### src/rtl/hwpe_stream_zero_fault_ctrl_if.sv
// Control/status bundle between the zero-network fault controller and its
// register-file front end.
interface hwpe_stream_zero_fault_ctrl_if #(
    parameter int unsigned NB_CHAN   = 4,
    parameter int unsigned CNT_WIDTH = 8,
    parameter int unsigned IDX_W     = (NB_CHAN > 1) ? $clog2(NB_CHAN) : 1
);
    logic                         enable_i;
    logic                         clear_i;
    logic [NB_CHAN-1:0]           mask_i;
    logic [NB_CHAN-1:0]           fault_i;
    logic [NB_CHAN-1:0]           fault_status_o;
    logic [IDX_W-1:0]             first_idx_o;
    logic                         fault_irq_o;
    logic                         armed_o;
    logic [NB_CHAN*CNT_WIDTH-1:0] fault_cnt_o;

    modport slave (
        input  enable_i, clear_i, mask_i, fault_i,
        output fault_status_o, first_idx_o, fault_irq_o, armed_o, fault_cnt_o
    );

    modport master (
        output enable_i, clear_i, mask_i, fault_i,
        input  fault_status_o, first_idx_o, fault_irq_o, armed_o, fault_cnt_o
    );
endinterface

### src/rtl/hwpe_stream_zero_fault_ctrl.sv
// Fault collector for the HWPE-Stream zero network: arming mask, sticky status,
// first-fault index and level irq. Per-channel counters under HWPE_STREAM_ZERO_FAULT_CNT_EN.
module hwpe_stream_zero_fault_ctrl #(
    parameter int unsigned NB_CHAN    = 4,
    parameter int unsigned ARM_CYCLES = 4,
    parameter int unsigned CNT_WIDTH  = 8
) (
    input logic                         clk_i,
    input logic                         rst_ni,
    hwpe_stream_zero_fault_ctrl_if.slave ctrl
);
    localparam int unsigned IDX_W    = (NB_CHAN > 1) ? $clog2(NB_CHAN) : 1;
    localparam logic [7:0]  ARM_LOAD = (ARM_CYCLES > 0) ? 8'(ARM_CYCLES - 1) : 8'd0;

    typedef enum logic [1:0] {DISABLED, ARMING, MONITOR, FAULT} state_e;

    state_e             state_q;
    logic [7:0]         arm_q;
    logic [NB_CHAN-1:0] status_q;
    logic [IDX_W-1:0]   first_q;
    logic               irq_q;
    logic               armed_q;

    logic [NB_CHAN-1:0] eff;
    logic               eval;
    logic [IDX_W-1:0]   low_idx;

    assign eff  = ctrl.fault_i & ~ctrl.mask_i;
    assign eval = ctrl.enable_i && (state_q == MONITOR || state_q == FAULT);

    always_comb begin
        low_idx = '0;
        for (int i = NB_CHAN - 1; i >= 0; i--)
            if (eff[i]) low_idx = IDX_W'(i);
    end

    // Later non-blocking writes override the clear defaults, so a fault that
    // collides with clear_i wins and lands on freshly zeroed status.
    always_ff @(posedge clk_i or negedge rst_ni) begin
        if (!rst_ni) begin
            state_q  <= DISABLED;
            arm_q    <= '0;
            status_q <= '0;
            first_q  <= '0;
            irq_q    <= 1'b0;
            armed_q  <= 1'b0;
        end else begin
            if (ctrl.clear_i) begin
                status_q <= '0;
                first_q  <= '0;
            end
            case (state_q)
                DISABLED: begin
                    if (ctrl.enable_i) begin
                        if (ARM_CYCLES == 0) begin
                            state_q <= MONITOR;
                            armed_q <= 1'b1;
                        end else begin
                            state_q <= ARMING;
                            arm_q   <= ARM_LOAD;
                        end
                    end
                end
                ARMING: begin
                    if (!ctrl.enable_i) begin
                        state_q <= DISABLED;
                    end else if (arm_q == 8'd0) begin
                        state_q <= MONITOR;
                        armed_q <= 1'b1;
                    end else begin
                        arm_q <= arm_q - 8'd1;
                    end
                end
                MONITOR, FAULT: begin
                    if (!ctrl.enable_i) begin
                        state_q <= DISABLED;
                        armed_q <= 1'b0;
                        irq_q   <= 1'b0;
                    end else if (|eff) begin
                        state_q  <= FAULT;
                        irq_q    <= 1'b1;
                        status_q <= (ctrl.clear_i ? '0 : status_q) | eff;
                        if (state_q == MONITOR || ctrl.clear_i) first_q <= low_idx;
                    end else if (ctrl.clear_i) begin
                        state_q <= MONITOR;
                        irq_q   <= 1'b0;
                    end
                end
                default: begin
                    state_q <= DISABLED;
                    armed_q <= 1'b0;
                    irq_q   <= 1'b0;
                end
            endcase
        end
    end

    assign ctrl.fault_status_o = status_q;
    assign ctrl.first_idx_o    = first_q;
    assign ctrl.fault_irq_o    = irq_q;
    assign ctrl.armed_o        = armed_q;

`ifdef HWPE_STREAM_ZERO_FAULT_CNT_EN
    localparam logic [CNT_WIDTH-1:0] CNT_MAX = '1;

    logic [NB_CHAN-1:0][CNT_WIDTH-1:0] cnt_q;

    always_ff @(posedge clk_i or negedge rst_ni) begin
        if (!rst_ni) begin
            cnt_q <= '0;
        end else begin
            for (int i = 0; i < NB_CHAN; i++) begin
                if (eval && eff[i]) begin
                    if (ctrl.clear_i)           cnt_q[i] <= CNT_WIDTH'(1);
                    else if (cnt_q[i] != CNT_MAX) cnt_q[i] <= cnt_q[i] + CNT_WIDTH'(1);
                end else if (ctrl.clear_i) begin
                    cnt_q[i] <= '0;
                end
            end
        end
    end

    assign ctrl.fault_cnt_o = cnt_q;
`else
    assign ctrl.fault_cnt_o = '0;
`endif

endmodule

### src/flat_wrapper.sv
// flat-port wrapper written by rule: the top's interface ports become plain ports
module hwpe_stream_zero_fault_ctrl_flat 
#(
    parameter int unsigned NB_CHAN    = 4,
    parameter int unsigned ARM_CYCLES = 4,
    parameter int unsigned CNT_WIDTH  = 8
)
  (clk_i, rst_ni, ctrl_enable_i, ctrl_clear_i, ctrl_mask_i, ctrl_fault_i, ctrl_fault_status_o, ctrl_first_idx_o, ctrl_fault_irq_o, ctrl_armed_o, ctrl_fault_cnt_o);
  hwpe_stream_zero_fault_ctrl_if #(.NB_CHAN(NB_CHAN), .CNT_WIDTH(CNT_WIDTH)) ctrl_i ();
  input logic clk_i;
  input logic rst_ni;
  input wire logic [$bits(ctrl_i.enable_i)-1:0] ctrl_enable_i;
  input wire logic [$bits(ctrl_i.clear_i)-1:0] ctrl_clear_i;
  input wire logic [$bits(ctrl_i.mask_i)-1:0] ctrl_mask_i;
  input wire logic [$bits(ctrl_i.fault_i)-1:0] ctrl_fault_i;
  output wire logic [$bits(ctrl_i.fault_status_o)-1:0] ctrl_fault_status_o;
  output wire logic [$bits(ctrl_i.first_idx_o)-1:0] ctrl_first_idx_o;
  output wire logic [$bits(ctrl_i.fault_irq_o)-1:0] ctrl_fault_irq_o;
  output wire logic [$bits(ctrl_i.armed_o)-1:0] ctrl_armed_o;
  output wire logic [$bits(ctrl_i.fault_cnt_o)-1:0] ctrl_fault_cnt_o;
  assign ctrl_i.enable_i = ctrl_enable_i;
  assign ctrl_i.clear_i = ctrl_clear_i;
  assign ctrl_i.mask_i = ctrl_mask_i;
  assign ctrl_i.fault_i = ctrl_fault_i;
  assign ctrl_fault_status_o = ctrl_i.fault_status_o;
  assign ctrl_first_idx_o = ctrl_i.first_idx_o;
  assign ctrl_fault_irq_o = ctrl_i.fault_irq_o;
  assign ctrl_armed_o = ctrl_i.armed_o;
  assign ctrl_fault_cnt_o = ctrl_i.fault_cnt_o;
  hwpe_stream_zero_fault_ctrl #(.NB_CHAN(NB_CHAN), .ARM_CYCLES(ARM_CYCLES), .CNT_WIDTH(CNT_WIDTH)) u_core (.clk_i(clk_i), .rst_ni(rst_ni), .ctrl(ctrl_i));
endmodule
### config.mk
export PLATFORM = ihp-sg13g2
export DESIGN_NAME = hwpe_stream_zero_fault_ctrl_flat
export DESIGN_NICKNAME = d
export VERILOG_FILES = /design/src/rtl/hwpe_stream_zero_fault_ctrl_if.sv /design/src/rtl/hwpe_stream_zero_fault_ctrl.sv /design/src/flat_wrapper.sv
export SDC_FILE = /design/constraint.sdc
export NUM_CORES = 1
export LEC_CHECK = 0
export BUFFER_PORTS_ARGS = -buffer_cell sg13g2_buf_2
export CAP_MARGIN = 20
export CORE_AREA = 25 25 88 91
export DETAILED_ROUTE_END_ITERATION = 8
export DIE_AREA = 0 0 113 116
export MAX_ROUTING_LAYER = Metal4
export PLACE_DENSITY = 0.81
export SLEW_MARGIN = 25
export SYNTH_ARGS = -nofsm -noshare
export SYNTH_HDL_FRONTEND = slang
export SYNTH_SLANG_ARGS = --single-unit
### constraint.sdc
create_clock -name clk_i -period 1.3 [get_ports clk_i]
set_input_delay 0 -clock clk_i [delete_from_list [all_inputs] [get_ports clk_i]]
set_output_delay 0 -clock clk_i [all_outputs]
set_load 0.02 [all_outputs]
# Yosys cells after proc, flatten, opt, wreduce, memory -nomap -nowiden
# Cells that the tools add are included.
dict set report totals {
  out_inout_bits 40
  inputBits 12
  reg_bits 18
  word_cells 63
}
dict set report classes {
  n_eq_ne 11
  n_reduce_logical 11
  n_addsub 1
  n_mux 31
  bitwise_logic 3
}
# cell count
set op_table {}
lappend op_table {{2-bit two-way mux} 15}
lappend op_table {{8-bit two-way mux} 3}
lappend op_table {{4-bit two-way mux} 4}
lappend op_table {{8-bit one-hot mux with 2 select lines} 1}
lappend op_table {{8-bit logical NOT} 1}
lappend op_table {{2-bit != test, second input constant} 4}
lappend op_table {{4-bit AND reduction} 2}
lappend op_table {{8-bit by 1-bit subtractor with 8-bit output, second input constant} 1}
lappend op_table {{1-bit two-way mux} 6}
lappend op_table {{2-bit one-hot mux with 3 select lines} 1}
lappend op_table {{4-bit bitwise AND} 1}
lappend op_table {{2-bit equality test, second input constant} 2}
lappend op_table {{4-bit by 3-bit != test with 1-bit output, second input constant} 1}
lappend op_table {{4-bit inverter} 1}
lappend op_table {{4-bit OR} 1}
lappend op_table {{2-bit nonzero test} 2}
lappend op_table {{4-bit OR reduction} 1}
lappend op_table {{3-bit by 1-bit != test with 1-bit output, second input constant} 1}
lappend op_table {{3-bit by 2-bit != test with 1-bit output, second input constant} 1}
lappend op_table {{3-bit AND reduction} 1}
lappend op_table {{2-bit by 1-bit equality test with 1-bit output, second input constant} 1}
lappend op_table {{2-bit logical NOT} 1}
lappend op_table {{2-bit by 1-bit != test with 1-bit output, second input constant} 1}
lappend op_table {{1-bit one-hot mux with 2 select lines} 1}
lappend op_table {{other kinds (3)} 3}

# Longest topological paths before layout
# Gate-level depths: netlist of the first run.
dict set report logic_depth {
  ltp_word 10
  depth_mapped 5
  mapped_depth_nobuf 4
}

# Worst setup path before layout of the first run
# Ideal clock, no wire load.
dict set report synth_timing {
  kind {reg2reg}
  start {register u_core.arm_q[0]}
  end {register u_core.arm_q[6]}
  setup_time_ns 0.127
  arrival_time_ns 0.745
  path_stages_with_launch 5
  period_less_slack_ns 0.872
  slack_ns 0.428
  path_cell_list {dfrbpq_1 > or4_2 > nor3_2 > nand4_1 > o21ai_1}
}
dict set report synth_between {
  elab_chain_len 4
}
# item line_no
set synth_lines {}
lappend synth_lines {{from (decl)} hwpe_stream_zero_fault_ctrl.sv:18} ;# logic [7:0] arm_q;
lappend synth_lines {{from (signal assigned)} hwpe_stream_zero_fault_ctrl.sv:71} ;# arm_q <= arm_q - 8'd1;
lappend synth_lines {{8-bit by 1-bit subtractor with 8-bit output} hwpe_stream_zero_fault_ctrl.sv:71}
lappend synth_lines {{8-bit two-way mux} hwpe_stream_zero_fault_ctrl.sv:67} ;# end else if (arm_q == 8'd0) begin
lappend synth_lines {{8-bit two-way mux} hwpe_stream_zero_fault_ctrl.sv:65} ;# if (!ctrl.enable_i) begin
lappend synth_lines {{8-bit one-hot mux with 2 select lines} hwpe_stream_zero_fault_ctrl.sv:52} ;# case (state_q)
# Several ways; a longest one is shown, not always the timed one. The select of a mux whose other input is x is not followed.
# A chain may end at the register's enable or synchronous reset.

# Worst setup path after layout of the first run
# Same ends and word-level chain as after synthesis.

==> run_summary.xml, run 1 <==
<?xml version="1.0" encoding="UTF-8"?>
<metrics>
  <group name="status">
    <metric name="run_status" unit="">finished, final reports clean</metric>
  </group>
  <group name="synth">
    <metric name="post_synth_instance_area" unit="um^2">1910</metric>
    <metric name="synth_largest_type_area_fraction" unit="%">46.3</metric>
    <metric name="yosys_warnings" unit="">1</metric>
    <metric name="ys_top_cells_by_area" unit="">sg13g2_dfrbpq_1, sg13g2_buf_1, sg13g2_o21ai_1, sg13g2_nand2b_1, sg13g2_a21oi_1</metric>
    <metric name="synth_largest_area_cell" unit="">sg13g2_dfrbpq_1</metric>
    <metric name="postSynthRegisterBits" unit="">18</metric>
    <metric name="netlist_instances" unit="">135</metric>
    <metric name="avgSynthCellArea" unit="um^2">14.1</metric>
    <metric name="synth.yosys.seq_area_share" unit="%">46.3</metric>
    <metric name="yosysUniqueCellTypes" unit="">24</metric>
  </group>
  <group name="detailed_routing">
    <metric name="route.final.wire_length" unit="mm">4.11</metric>
    <metric name="drtIter0Drc" unit="">48</metric>
    <metric name="drt-pass1-iter-count" unit="">4</metric>
    <metric name="vias_per_cell" unit="">5.44</metric>
    <metric name="dr_total_vias" unit="">886</metric>
    <metric name="route.top_layer_used" unit="">Metal4</metric>
    <metric name="routed-wl-metal3" unit="mm">1.61</metric>
    <metric name="routed_wire_length_per_instance" unit="um">25.2</metric>
    <metric name="antenna_violating_nets_remaining" unit="">0</metric>
    <metric name="post-route-drc-count" unit="">0</metric>
    <metric name="metal2_length" unit="mm">2.40</metric>
    <metric name="dr_wl_metal4" unit="um">104</metric>
  </group>
  <group name="cells_and_area">
    <metric name="syn_to_final_growth" unit="%">13.1</metric>
    <metric name="utilization" unit="%">53.8</metric>
    <metric name="drive_gt1_share" unit="%">17.2</metric>
    <metric name="num-nets-final" unit="">175</metric>
    <metric name="finalInstanceArea" unit="um^2">2160</metric>
    <metric name="antennaDiodeCount" unit="">0</metric>
  </group>
  <group name="min_path">
    <metric name="whs_endpoint" unit="">u_core.ctrl.fault_status_o[1]</metric>
    <metric name="min_path_type" unit="">in -&gt; reg</metric>
    <metric name="hold_depth" unit="">3</metric>
    <metric name="hold_path.startpoint" unit="">ctrl_fault_i[1]</metric>
  </group>
  <group name="sta">
    <metric name="setup_violations" unit="">0</metric>
    <metric name="worst_pin_slew" unit="ps">235</metric>
    <metric name="crit_share_post_route" unit="%">74.7</metric>
    <metric name="hold_viol_final" unit="">0</metric>
    <metric name="period_needed" unit="ps">971</metric>
    <metric name="max_freq" unit="GHz">1.03</metric>
    <metric name="worst_slack" unit="ps">329</metric>
    <metric name="finalClockSkew" unit="ps">4.48</metric>
    <metric name="max_slew_violation_total_from_the_final_report" unit="">0</metric>
    <metric name="fanout_violations" unit="">0</metric>
    <metric name="timing.setup.tns" unit="ps">0</metric>
    <metric name="relSlewSlack" unit="%">90.6</metric>
    <metric name="rsz0062_at_grt" unit="">no</metric>
  </group>
  <group name="clock_tree">
    <metric name="clock_tree_from_tritoncts" unit="">done</metric>
    <metric name="clock_tree.root_cell" unit="">sg13g2_buf_2</metric>
    <metric name="clk_path_buf_depth" unit="">2</metric>
    <metric name="post_cts_resize_count" unit="">0</metric>
    <metric name="reg_clk_slew_reported_paths" unit="ps">60</metric>
    <metric name="cts-buffers-inserted" unit="">5</metric>
    <metric name="worstSkewPairLatency" unit="ps">190</metric>
    <metric name="cts_htree_levels" unit="">2</metric>
    <metric name="numClockSinks" unit="">18</metric>
  </group>
  <group name="critical_path">
    <metric name="reg2reg_depth" unit="">4</metric>
    <metric name="critical_path_depth" unit="">4</metric>
    <metric name="worst_r2r_startpoint" unit="">u_core.arm_q[0]</metric>
    <metric name="setup.worst_path.class" unit="">reg -&gt; reg</metric>
    <metric name="worst-path-buf-inv" unit="">0</metric>
    <metric name="critical_path_slowest_stage_cell" unit="">sg13g2_or4_2</metric>
    <metric name="critical_path.cell_chain" unit="">or4_2, nor3_2, nand4_1, o21ai_1</metric>
    <metric name="timing.critical_path.max_delay_family" unit="">simple AND/OR/NAND/NOR gates</metric>
    <metric name="worst_r2r_endpoint" unit="">u_core.arm_q[6]</metric>
    <metric name="worst_setup_path_end_kind" unit="">register</metric>
    <metric name="worstPathArrival" unit="ps">1040</metric>
    <metric name="setup.reg_to_reg.worst_slack" unit="ps">330</metric>
    <metric name="path_max_fanout" unit="">8</metric>
    <metric name="cpPeakStageDelay" unit="ps">280</metric>
    <metric name="worstPathRequired" unit="ps">1370</metric>
    <metric name="timing.critical_path.from_type" unit="">register</metric>
  </group>
  <group name="grt">
    <metric name="number_of_antenna_violations_at_the_first_check_in_global_routing" unit="">0</metric>
    <metric name="global_route_wire_length_before_repair" unit="mm">6.10</metric>
    <metric name="grt_remaining_overflow" unit="">0</metric>
    <metric name="first_global_vias" unit="">882</metric>
    <metric name="grt_usage" unit="%">6.19</metric>
    <metric name="grt_start_max_net_pins" unit="">9</metric>
  </group>
  <group name="floorplan">
    <metric name="die_w" unit="um">113</metric>
    <metric name="floorplan.rows" unit="">17</metric>
    <metric name="total_die_area" unit="um^2">13100</metric>
    <metric name="io_pins" unit="">52</metric>
    <metric name="tap-cell-count" unit="">0</metric>
    <metric name="die_h" unit="um">116</metric>
    <metric name="effective_utilization_at_floorplan" unit="%">47.5</metric>
    <metric name="fp.coreArea" unit="um^2">4010</metric>
  </group>
  <group name="power_and_ir_drop">
    <metric name="ir_worst_vdd" unit="uV">5060</metric>
    <metric name="pwr_density_cell" unit="nW/um^2">677</metric>
    <metric name="cellLeakagePower" unit="nW">126</metric>
  </group>
  <group name="place">
    <metric name="dpl_cell_area" unit="um^2">2080</metric>
    <metric name="place.gp.congestion" unit="">0.735</metric>
    <metric name="half_perimeter_wire_length_after_detailed_placement" unit="mm">3.41</metric>
    <metric name="port_buffers" unit="">19</metric>
    <metric name="place_ws" unit="ps">356</metric>
  </group>
  <group name="run">
    <metric name="maxCapViolCount" unit="">0</metric>
  </group>
</metrics>
[report_power, final]
part           switching, mW  internal (mW)  total (mW)
sequential            0.0705          0.876       0.946
combinational          0.189          0.116       0.305
clock                  0.128         0.0812       0.209
total                  0.387           1.07        1.46
[repair_timing]
action	4_1_cts	5_1_grt
setup buffers	0	0
hold endpoints to repair	2	0
hold buffers	1	0
[worst register-to-register path, stage by stage (launching register included)]
cell	delay, ps
sg13g2_dfrbpq_1	260
sg13g2_or4_2	290
sg13g2_nor3_2	120
sg13g2_nand4_1	140
sg13g2_o21ai_1	50
[cells in the mapped netlist]
cell,count
sg13g2_and4_1,1
sg13g2_o21ai_1,18
sg13g2_and2_1,2
sg13g2_nand2b_1,12
sg13g2_and3_1,1
sg13g2_tielo,1
sg13g2_inv_1,6
sg13g2_or2_1,1
sg13g2_buf_1,33
sg13g2_nor2_1,4
sg13g2_dfrbpq_1,18
sg13g2_a21oi_1,8
sg13g2_a21o_1,2
sg13g2_a22oi_1,1
sg13g2_nand3_1,3
sg13g2_nor2b_1,5
sg13g2_or4_2,1
sg13g2_nand4_1,2
sg13g2_nor3_2,1
sg13g2_nor3_1,3
sg13g2_nand2_1,7
sg13g2_buf_2,1
sg13g2_nor4_2,2
sg13g2_nor4_1,2
[worst max-delay path by stage]
stage | to | start
after global placement | u_core.arm_q[6] | u_core.arm_q[0]
after detailed placement | u_core.arm_q[6] | u_core.arm_q[0]
after global routing | u_core.arm_q[0] | u_core.arm_q[0]
after floorplan | u_core.arm_q[6] | u_core.arm_q[0]
after CTS | u_core.arm_q[6] | u_core.arm_q[0]
final | u_core.arm_q[6] | u_core.arm_q[0]
[registers in the layout, summed over array words and instances, names as in the netlist]
signal	flops
u_core.arm_q	8
u_core.ctrl.armed_o	1
u_core.ctrl.fault_irq_o	1
u_core.ctrl.fault_status_o	4
u_core.ctrl.first_idx_o	2
u_core.state_q	2
[kinds of logic (layout without fill, tap and decap cells)]
family | count (synthesis) | in the layout | share of synthesized area (%)
compound gates | 29 | 29 | 14.3
flops | 18 | 18 | 46.3
buf+inv | 40 | 37 | 14.8
other cells | 1 | 32 | 0.381
simple gates | 47 | 47 | 24.3
[cell usage in the layout, fill, tap and decap left out, drive strengths merged, types with 2 or more instances in the layout]
cell type / n
nor3: 4
nor2: 4
nand4: 2
nand2b: 12
nand3: 3
nor2b: 5
tielo: 32
a21o: 2
buf: 28
inv: 8
o21ai: 18
a21oi: 8
and2: 2
nand2: 7
dfrbpq: 18
nor4: 4
[per-layer routing]
layer / up-vias / track usage, %
Metal4: 0 / 0
Metal2: 397 / 11.8
Metal3: 29 / 6.63
Metal1: 460 / -
Metal5: - / -
[stage by stage]
step                      hold slack (ps)  instances  total power, mW
after floorplan                      97.0        166             1.18
after global placement                188        155             1.24
after detailed placement              193        155             1.25
after CTS                            15.2        163             1.46
after global routing                 7.05        163             1.54
final                                27.0        163             1.46
[area by class of cell]
class | instances | area [um^2]
Tie cell | 32 | 232
Inverter | 6 | 32.7
Multi-Input combinational cell | 76 | 735
Clock buffer | 5 | 45.4
Sequential cell | 18 | 882
Fill cell | 227 | 1850
Clock inverter | 2 | 10.9
Timing Repair Buffer | 24 | 218
No activity file was read; power rests on OpenSTA's default activity.
==> run 2, diff against run 1 <==
--- a/config.mk
+++ b/config.mk
@@ -7,11 +7,11 @@
 export LEC_CHECK = 0
 export BUFFER_PORTS_ARGS = -buffer_cell sg13g2_buf_2
 export CAP_MARGIN = 20
-export CORE_AREA = 25 25 88 91
+export CORE_MARGIN = 25
+export CORE_UTILIZATION = 48
 export DETAILED_ROUTE_END_ITERATION = 8
-export DIE_AREA = 0 0 113 116
 export MAX_ROUTING_LAYER = Metal4
-export PLACE_DENSITY = 0.81
+export PLACE_DENSITY = 0.8
 export SLEW_MARGIN = 25
 export SYNTH_ARGS = -nofsm -noshare
 export SYNTH_HDL_FRONTEND = slang
==> constraint.sdc (replaced) <==
create_clock -name clk_i -period 0.9 [get_ports clk_i]
set_input_delay 0 -clock clk_i [delete_from_list [all_inputs] [get_ports clk_i]]
set_output_delay 0 -clock clk_i [all_outputs]
set_load 0.02 [all_outputs]
==> run_summary.xml, run 2 (synthesis gave the netlist of run 1 again) <==
<?xml version="1.0" encoding="UTF-8"?>
<metrics>
  <group name="clock_tree">
    <metric name="cts-buffers-inserted" unit="">5</metric>
    <metric name="clock_tree.root_cell" unit="">sg13g2_buf_2</metric>
    <metric name="worstSkewPairLatency" unit="ps">200</metric>
    <metric name="cts_htree_levels" unit="">2</metric>
    <metric name="clk_path_buf_depth" unit="">2</metric>
    <metric name="clock_tree_from_tritoncts" unit="">done</metric>
    <metric name="reg_clk_slew_reported_paths" unit="ps">60</metric>
    <metric name="numClockSinks" unit="">18</metric>
  </group>
  <group name="detailed_routing">
    <metric name="post-route-drc-count" unit="">0</metric>
    <metric name="antenna_violating_nets_remaining" unit="">0</metric>
    <metric name="dr_wl_metal4" unit="um">61</metric>
    <metric name="route.final.wire_length" unit="mm">4.07</metric>
    <metric name="dr_total_vias" unit="">915</metric>
    <metric name="metal2_length" unit="mm">2.18</metric>
    <metric name="routed_wire_length_per_instance" unit="um">23.3</metric>
    <metric name="routed-wl-metal3" unit="mm">1.83</metric>
    <metric name="vias_per_cell" unit="">5.23</metric>
    <metric name="drtIter0Drc" unit="">57</metric>
    <metric name="drt-pass1-iter-count" unit="">4</metric>
  </group>
  <group name="sta">
    <metric name="holdWs" unit="ps">21.8</metric>
    <metric name="max_slew_violation_total_from_the_final_report" unit="">0</metric>
    <metric name="max_freq" unit="GHz">1.13</metric>
    <metric name="relSlewSlack" unit="%">91.6</metric>
    <metric name="finalClockSkew" unit="ps">7.16</metric>
    <metric name="period_needed" unit="ps">882</metric>
    <metric name="crit_share_post_route" unit="%">98.1</metric>
    <metric name="timing.setup.tns" unit="ps">0</metric>
    <metric name="fanout_violations" unit="">0</metric>
    <metric name="hold_viol_final" unit="">0</metric>
    <metric name="setup_violations" unit="">0</metric>
    <metric name="rsz0062_at_grt" unit="">yes</metric>
    <metric name="worst_slack" unit="ps">17.5</metric>
    <metric name="worst_pin_slew" unit="ps">211</metric>
  </group>
  <group name="cells_and_area">
    <metric name="mostFrequentLayoutCells" unit="">sg13g2_tielo, sg13g2_buf_2, sg13g2_o21ai_1</metric>
    <metric name="largest_register" unit="">u_core.arm_q</metric>
    <metric name="utilization" unit="%">60.7</metric>
    <metric name="finalInstanceArea" unit="um^2">2290</metric>
    <metric name="layout.area.seq" unit="um^2">889</metric>
    <metric name="syn_to_final_growth" unit="%">20.2</metric>
    <metric name="layout.cells.most_common" unit="">sg13g2_tielo</metric>
    <metric name="antennaDiodeCount" unit="">0</metric>
    <metric name="num-nets-final" unit="">187</metric>
    <metric name="fillers" unit="">214</metric>
    <metric name="drive_gt1_share" unit="%">22.3</metric>
    <metric name="largest_register_ffs" unit="">8</metric>
    <metric name="multi_input_comb_area" unit="um^2">760</metric>
    <metric name="final-instance-count-excl-fill" unit="">175</metric>
  </group>
  <group name="min_path">
    <metric name="min_path_type" unit="">in -&gt; reg</metric>
    <metric name="hold_depth" unit="">3</metric>
    <metric name="hold_path.startpoint" unit="">ctrl_enable_i</metric>
    <metric name="whs_endpoint" unit="">u_core.state_q[1]</metric>
  </group>
  <group name="critical_path">
    <metric name="worst_r2r_startpoint" unit="">u_core.arm_q[0]</metric>
    <metric name="worst-path-buf-inv" unit="">0</metric>
    <metric name="critical_path.cell_chain" unit="">or4_2, nor3_2, nand4_1, o21ai_1</metric>
    <metric name="setup.worst_path.class" unit="">reg -&gt; reg</metric>
    <metric name="cpPeakStageDelay" unit="ps">260</metric>
    <metric name="reg2reg_depth" unit="">4</metric>
    <metric name="setup.reg_to_reg.worst_slack" unit="ps">20</metric>
    <metric name="path_max_fanout" unit="">3</metric>
    <metric name="worst_setup_path_end_kind" unit="">register</metric>
    <metric name="worst_r2r_endpoint" unit="">u_core.arm_q[6]</metric>
    <metric name="timing.critical_path.from_type" unit="">register</metric>
    <metric name="critical_path_slowest_stage_cell" unit="">sg13g2_or4_2</metric>
    <metric name="worstPathRequired" unit="ps">970</metric>
    <metric name="worstPathArrival" unit="ps">960</metric>
    <metric name="timing.critical_path.max_delay_family" unit="">simple AND/OR/NAND/NOR gates</metric>
  </group>
  <group name="grt">
    <metric name="grt_start_max_net_pins" unit="">9</metric>
    <metric name="number_of_antenna_violations_at_the_first_check_in_global_routing" unit="">0</metric>
    <metric name="global_route_wire_length_before_repair" unit="mm">6.08</metric>
    <metric name="first_global_vias" unit="">949</metric>
    <metric name="grt_usage" unit="%">6.50</metric>
    <metric name="grt_remaining_overflow" unit="">0</metric>
  </group>
  <group name="power_and_ir_drop">
    <metric name="power.share.switching" unit="%">26.3</metric>
    <metric name="power.combinational.fraction" unit="%">24.5</metric>
    <metric name="ir_worst_vdd" unit="uV">7850</metric>
    <metric name="pwr-share-seq" unit="%">62.2</metric>
    <metric name="power.switching" unit="uW">574</metric>
    <metric name="power.internal" unit="mW">1.61</metric>
    <metric name="pwr_density_cell" unit="nW/um^2">955</metric>
    <metric name="cellLeakagePower" unit="nW">102</metric>
    <metric name="power.total" unit="mW">2.19</metric>
    <metric name="power.clock.fraction" unit="%">13.3</metric>
  </group>
  <group name="floorplan">
    <metric name="io_pins" unit="">52</metric>
    <metric name="total_die_area" unit="um^2">12800</metric>
    <metric name="effective_utilization_at_floorplan" unit="%">50.5</metric>
    <metric name="floorplan.rows" unit="">16</metric>
    <metric name="die_w" unit="um">113</metric>
    <metric name="die_h" unit="um">113</metric>
    <metric name="tap-cell-count" unit="">0</metric>
    <metric name="fp.coreArea" unit="um^2">3770</metric>
  </group>
  <group name="place">
    <metric name="place.gp.congestion" unit="">0.667</metric>
    <metric name="dpl_cell_area" unit="um^2">2160</metric>
    <metric name="place_ws" unit="ps">25.8</metric>
    <metric name="half_perimeter_wire_length_after_detailed_placement" unit="mm">3.36</metric>
    <metric name="port_buffers" unit="">19</metric>
    <metric name="dp.cells" unit="">163</metric>
  </group>
  <group name="status">
    <metric name="run_status" unit="">finished, final reports clean</metric>
  </group>
  <group name="run">
    <metric name="maxCapViolCount" unit="">0</metric>
  </group>
</metrics>
==> run 2: changes by cell type in the layout (fill, tap and decap cells not counted), moves of 2 or more <==
cell,delta
sg13g2_buf_4,+2
sg13g2_buf_1,+10
sg13g2_dfrbpq_1,-4
sg13g2_nor3_1,-2
sg13g2_dfrbpq_2,+4
sg13g2_nor3_2,+2
==> run 2: tightest hold or removal path: stages <==
cell and delay (ps):
sg13g2_buf_2 80, sg13g2_inv_1 70, sg13g2_a21oi_1 40
==> run 2: worst max path at each step <==
stage                           end             from  cells after the start  slack [ps]
floorplan           u_core.arm_q[6]  u_core.arm_q[0]                      4          30
global placement    u_core.arm_q[6]  u_core.arm_q[0]                      4          50
detailed placement  u_core.arm_q[6]  u_core.arm_q[0]                      4          30
CTS                 u_core.arm_q[6]  u_core.arm_q[0]                      4           5
global route        u_core.arm_q[6]  u_core.arm_q[0]                      4         -30
finish              u_core.arm_q[6]  u_core.arm_q[0]                      4          20
==> run 2: what timing repair did <==
item,in CTS,in global routing
setup endpoints to repair,0,9
setup buffers,0,4
gates resized for setup,0,9
hold buffers,1,0
endpoints found under the hold margin,2,0
==> run 2: layer usage <==
metal   global-route usage [%]  share of wire (%)
Metal4                       0                1.5
Metal5                       -                  0
Metal3                    7.62                 45
Metal2                    11.5                 54
==> run 2: power groups by stage <==
stage	Sequential (mW)	Combinational [mW]	Clock [mW]
final	1.36	0.535	0.290
after global routing	1.37	0.599	0.332
after CTS	1.34	0.490	0.302
after detailed placement	1.36	0.487	0
after global placement	1.35	0.478	0
after floorplan	1.39	0.313	0
==> run 2: layout make-up <==
type | count | share of cell area (%)
multi-input cells | 76 | 33.2
repair buffers | 36 | 13.9
tie cells | 32 | 10.1
inverters | 6 | 1.43
flip-flops and latches | 18 | 38.8
clock buffers | 5 | 1.98
clock inverters | 2 | 0.475
==> run 3, diff against run 2 <==
--- a/config.mk
+++ b/config.mk
@@ -7,11 +7,12 @@
 export LEC_CHECK = 0
 export BUFFER_PORTS_ARGS = -buffer_cell sg13g2_buf_2
 export CAP_MARGIN = 20
-export CORE_MARGIN = 25
-export CORE_UTILIZATION = 48
+export CORE_AREA = 25 25 88 91
+export CTS_BUF_LIST = sg13g2_buf_8
 export DETAILED_ROUTE_END_ITERATION = 8
+export DIE_AREA = 0 0 113 116
 export MAX_ROUTING_LAYER = Metal4
-export PLACE_DENSITY = 0.8
+export PLACE_DENSITY = 0.81
 export SLEW_MARGIN = 25
 export SYNTH_ARGS = -nofsm -noshare
 export SYNTH_HDL_FRONTEND = slang
==> run_summary.xml, run 3 (synthesis gave the netlist of run 1 again) <==
<?xml version="1.0" encoding="UTF-8"?>
<metrics>
  <group name="status">
    <metric name="run_status" unit="">finished, final reports clean</metric>
  </group>
  <group name="detailed_routing">
    <metric name="post-route-drc-count" unit="">0</metric>
    <metric name="routed-wl-metal3" unit="mm">1.54</metric>
    <metric name="dr_total_vias" unit="">876</metric>
    <metric name="routed_wire_length_per_instance" unit="um">24.1</metric>
    <metric name="metal2_length" unit="mm">2.55</metric>
    <metric name="antenna_violating_nets_remaining" unit="">0</metric>
    <metric name="dr_wl_metal4" unit="um">54</metric>
    <metric name="drtIter0Drc" unit="">42</metric>
    <metric name="drt-pass1-iter-count" unit="">4</metric>
    <metric name="vias_per_cell" unit="">5.09</metric>
    <metric name="route.final.wire_length" unit="mm">4.15</metric>
  </group>
  <group name="clock_tree">
    <metric name="cts_htree_levels" unit="">2</metric>
    <metric name="reg_clk_slew_reported_paths" unit="ps">30</metric>
    <metric name="cts-buffers-inserted" unit="">5</metric>
    <metric name="worstSkewPairLatency" unit="ps">140</metric>
    <metric name="clock_tree_from_tritoncts" unit="">done</metric>
    <metric name="holdBufCountCts" unit="">0</metric>
    <metric name="clock_tree.root_cell" unit="">sg13g2_buf_8</metric>
    <metric name="numClockSinks" unit="">18</metric>
    <metric name="clk_path_buf_depth" unit="">2</metric>
  </group>
  <group name="cells_and_area">
    <metric name="mostFrequentLayoutCells" unit="">sg13g2_tielo, sg13g2_buf_2, sg13g2_o21ai_1</metric>
    <metric name="fillers" unit="">233</metric>
    <metric name="antennaDiodeCount" unit="">0</metric>
    <metric name="finalInstanceArea" unit="um^2">2320</metric>
    <metric name="layout.cells.most_common" unit="">sg13g2_tielo</metric>
    <metric name="multi_input_comb_area" unit="um^2">755</metric>
    <metric name="final-instance-count-excl-fill" unit="">172</metric>
    <metric name="largest_register_ffs" unit="">8</metric>
    <metric name="drive_gt1_share" unit="%">20.9</metric>
    <metric name="layout.area.seq" unit="um^2">885</metric>
    <metric name="syn_to_final_growth" unit="%">21.6</metric>
    <metric name="num-nets-final" unit="">184</metric>
    <metric name="utilization" unit="%">57.8</metric>
    <metric name="largest_register" unit="">u_core.arm_q</metric>
  </group>
  <group name="sta">
    <metric name="finalClockSkew" unit="ps">4.39</metric>
    <metric name="relSlewSlack" unit="%">91.2</metric>
    <metric name="worst_pin_slew" unit="ps">221</metric>
    <metric name="period_needed" unit="ps">872</metric>
    <metric name="holdWs" unit="ps">77.2</metric>
    <metric name="rsz0062_at_grt" unit="">yes</metric>
    <metric name="hold_viol_final" unit="">0</metric>
    <metric name="setup_violations" unit="">0</metric>
    <metric name="max_slew_violation_total_from_the_final_report" unit="">0</metric>
    <metric name="fanout_violations" unit="">0</metric>
    <metric name="crit_share_post_route" unit="%">96.9</metric>
    <metric name="max_freq" unit="GHz">1.15</metric>
  </group>
  <group name="place">
    <metric name="port_buffers" unit="">19</metric>
    <metric name="half_perimeter_wire_length_after_detailed_placement" unit="mm">3.47</metric>
    <metric name="place.gp.congestion" unit="">0.735</metric>
    <metric name="dpl_cell_area" unit="um^2">2150</metric>
    <metric name="dp.cells" unit="">163</metric>
  </group>
  <group name="critical_path">
    <metric name="worst_r2r_endpoint" unit="">u_core.arm_q[0]</metric>
    <metric name="path_max_fanout" unit="">5</metric>
    <metric name="timing.critical_path.from_type" unit="">register</metric>
    <metric name="reg2reg_depth" unit="">5</metric>
    <metric name="setup.reg_to_reg.worst_slack" unit="ps">30</metric>
    <metric name="worst_setup_path_end_kind" unit="">register</metric>
    <metric name="setup.worst_path.class" unit="">reg -&gt; reg</metric>
    <metric name="worstPathArrival" unit="ps">890</metric>
    <metric name="worstPathRequired" unit="ps">920</metric>
    <metric name="worst_r2r_startpoint" unit="">u_core.arm_q[2]</metric>
  </group>
  <group name="power_and_ir_drop">
    <metric name="power.internal" unit="mW">1.90</metric>
    <metric name="power.combinational.fraction" unit="%">21.0</metric>
    <metric name="power.switching" unit="uW">614</metric>
    <metric name="power.clock.fraction" unit="%">25.1</metric>
    <metric name="pwr_density_cell" unit="nW/um^2">1080</metric>
    <metric name="power.share.switching" unit="%">24.5</metric>
    <metric name="power.total" unit="mW">2.51</metric>
    <metric name="ir_worst_vdd" unit="uV">8950</metric>
    <metric name="cellLeakagePower" unit="nW">116</metric>
    <metric name="pwr-share-seq" unit="%">54.0</metric>
  </group>
  <group name="floorplan">
    <metric name="tap-cell-count" unit="">0</metric>
    <metric name="fp.coreArea" unit="um^2">4010</metric>
    <metric name="total_die_area" unit="um^2">13100</metric>
    <metric name="io_pins" unit="">52</metric>
    <metric name="effective_utilization_at_floorplan" unit="%">47.5</metric>
    <metric name="floorplan.rows" unit="">17</metric>
    <metric name="die_h" unit="um">116</metric>
    <metric name="die_w" unit="um">113</metric>
  </group>
  <group name="grt">
    <metric name="first_global_vias" unit="">938</metric>
    <metric name="number_of_antenna_violations_at_the_first_check_in_global_routing" unit="">0</metric>
    <metric name="grt_start_max_net_pins" unit="">9</metric>
    <metric name="global_route_wire_length_before_repair" unit="mm">6.16</metric>
    <metric name="grt_remaining_overflow" unit="">0</metric>
    <metric name="grt_usage" unit="%">6.11</metric>
  </group>
  <group name="min_path">
    <metric name="min_path_type" unit="">in -&gt; async</metric>
  </group>
  <group name="run">
    <metric name="maxCapViolCount" unit="">0</metric>
  </group>
</metrics>
-- run 3: changes by cell type in the layout (fill, tap and decap cells not counted), sizes merged --
cell | previous run | this run
buf | 40 | 38
dlygate4sd3 | 1 | 0
-- run 3: critical path, stage by stage (launching register included) --
cell	delay, ps
sg13g2_dfrbpq_2	190
sg13g2_nor4_2	190
sg13g2_nand3_1	120
sg13g2_buf_2	130
sg13g2_a22oi_1	80
sg13g2_inv_1	40
-- run 3: how the worst max path moves through the flow --
stage,slack (ps),startpoint,depth (start not counted),end
global placement,60,u_core.arm_q[0],4,u_core.arm_q[6]
floorplan,30,u_core.arm_q[0],4,u_core.arm_q[6]
detailed placement,30,u_core.arm_q[2],4,u_core.arm_q[6]
global route,-40,u_core.arm_q[2],5,u_core.arm_q[0]
finish,30,u_core.arm_q[2],5,u_core.arm_q[0]
CTS,20,u_core.arm_q[2],4,u_core.arm_q[6]
-- run 3: area by class of cell --
type | count | area share (%)
flip-flops and latches | 18 | 38.2
multi-input cells | 76 | 32.6
repair buffers | 33 | 12.2
tie cells | 32 | 10.0
clock buffers | 5 | 5.09
inverters | 6 | 1.41
clock inverters | 2 | 0.470
-- run 3: timing repair --
item | 4_1_cts | 5_1_grt
endpoints found under the setup margin | 0 | 9
resized for setup | 0 | 6
setup buffers | 0 | 2
-- run 3: stage by stage --
| stage | TNS (ps) | setup slack, ps |
|---|---|---|
| floorplan | 0 | 27.9 |
| global placement | 0 | 60.6 |
| detailed placement | 0 | 29.6 |
| CTS | 0 | 20.0 |
| global route | -129 | -42.5 |
| finish | 0 | 28.2 |
-- run 3: per-layer routing --
metal | part of all wire (%) | global-route usage [%] | up-vias
Metal5 | 0 | - | -
Metal4 | 1.3 | 0 | 0
Metal2 | 61 | 11.6 | 381
Metal3 | 37 | 6.63 | 14
Metal1 | - | - | 481
-- run 3: power by group through the flow --
stage | Combinational (mW) | Sequential [mW] | Clock (mW)
after floorplan | 0.313 | 1.39 | 0
after global placement | 0.474 | 1.35 | 0
after detailed placement | 0.485 | 1.36 | 0
after CTS | 0.489 | 1.35 | 0.639
after global routing | 0.590 | 1.37 | 0.679
final | 0.527 | 1.36 | 0.630
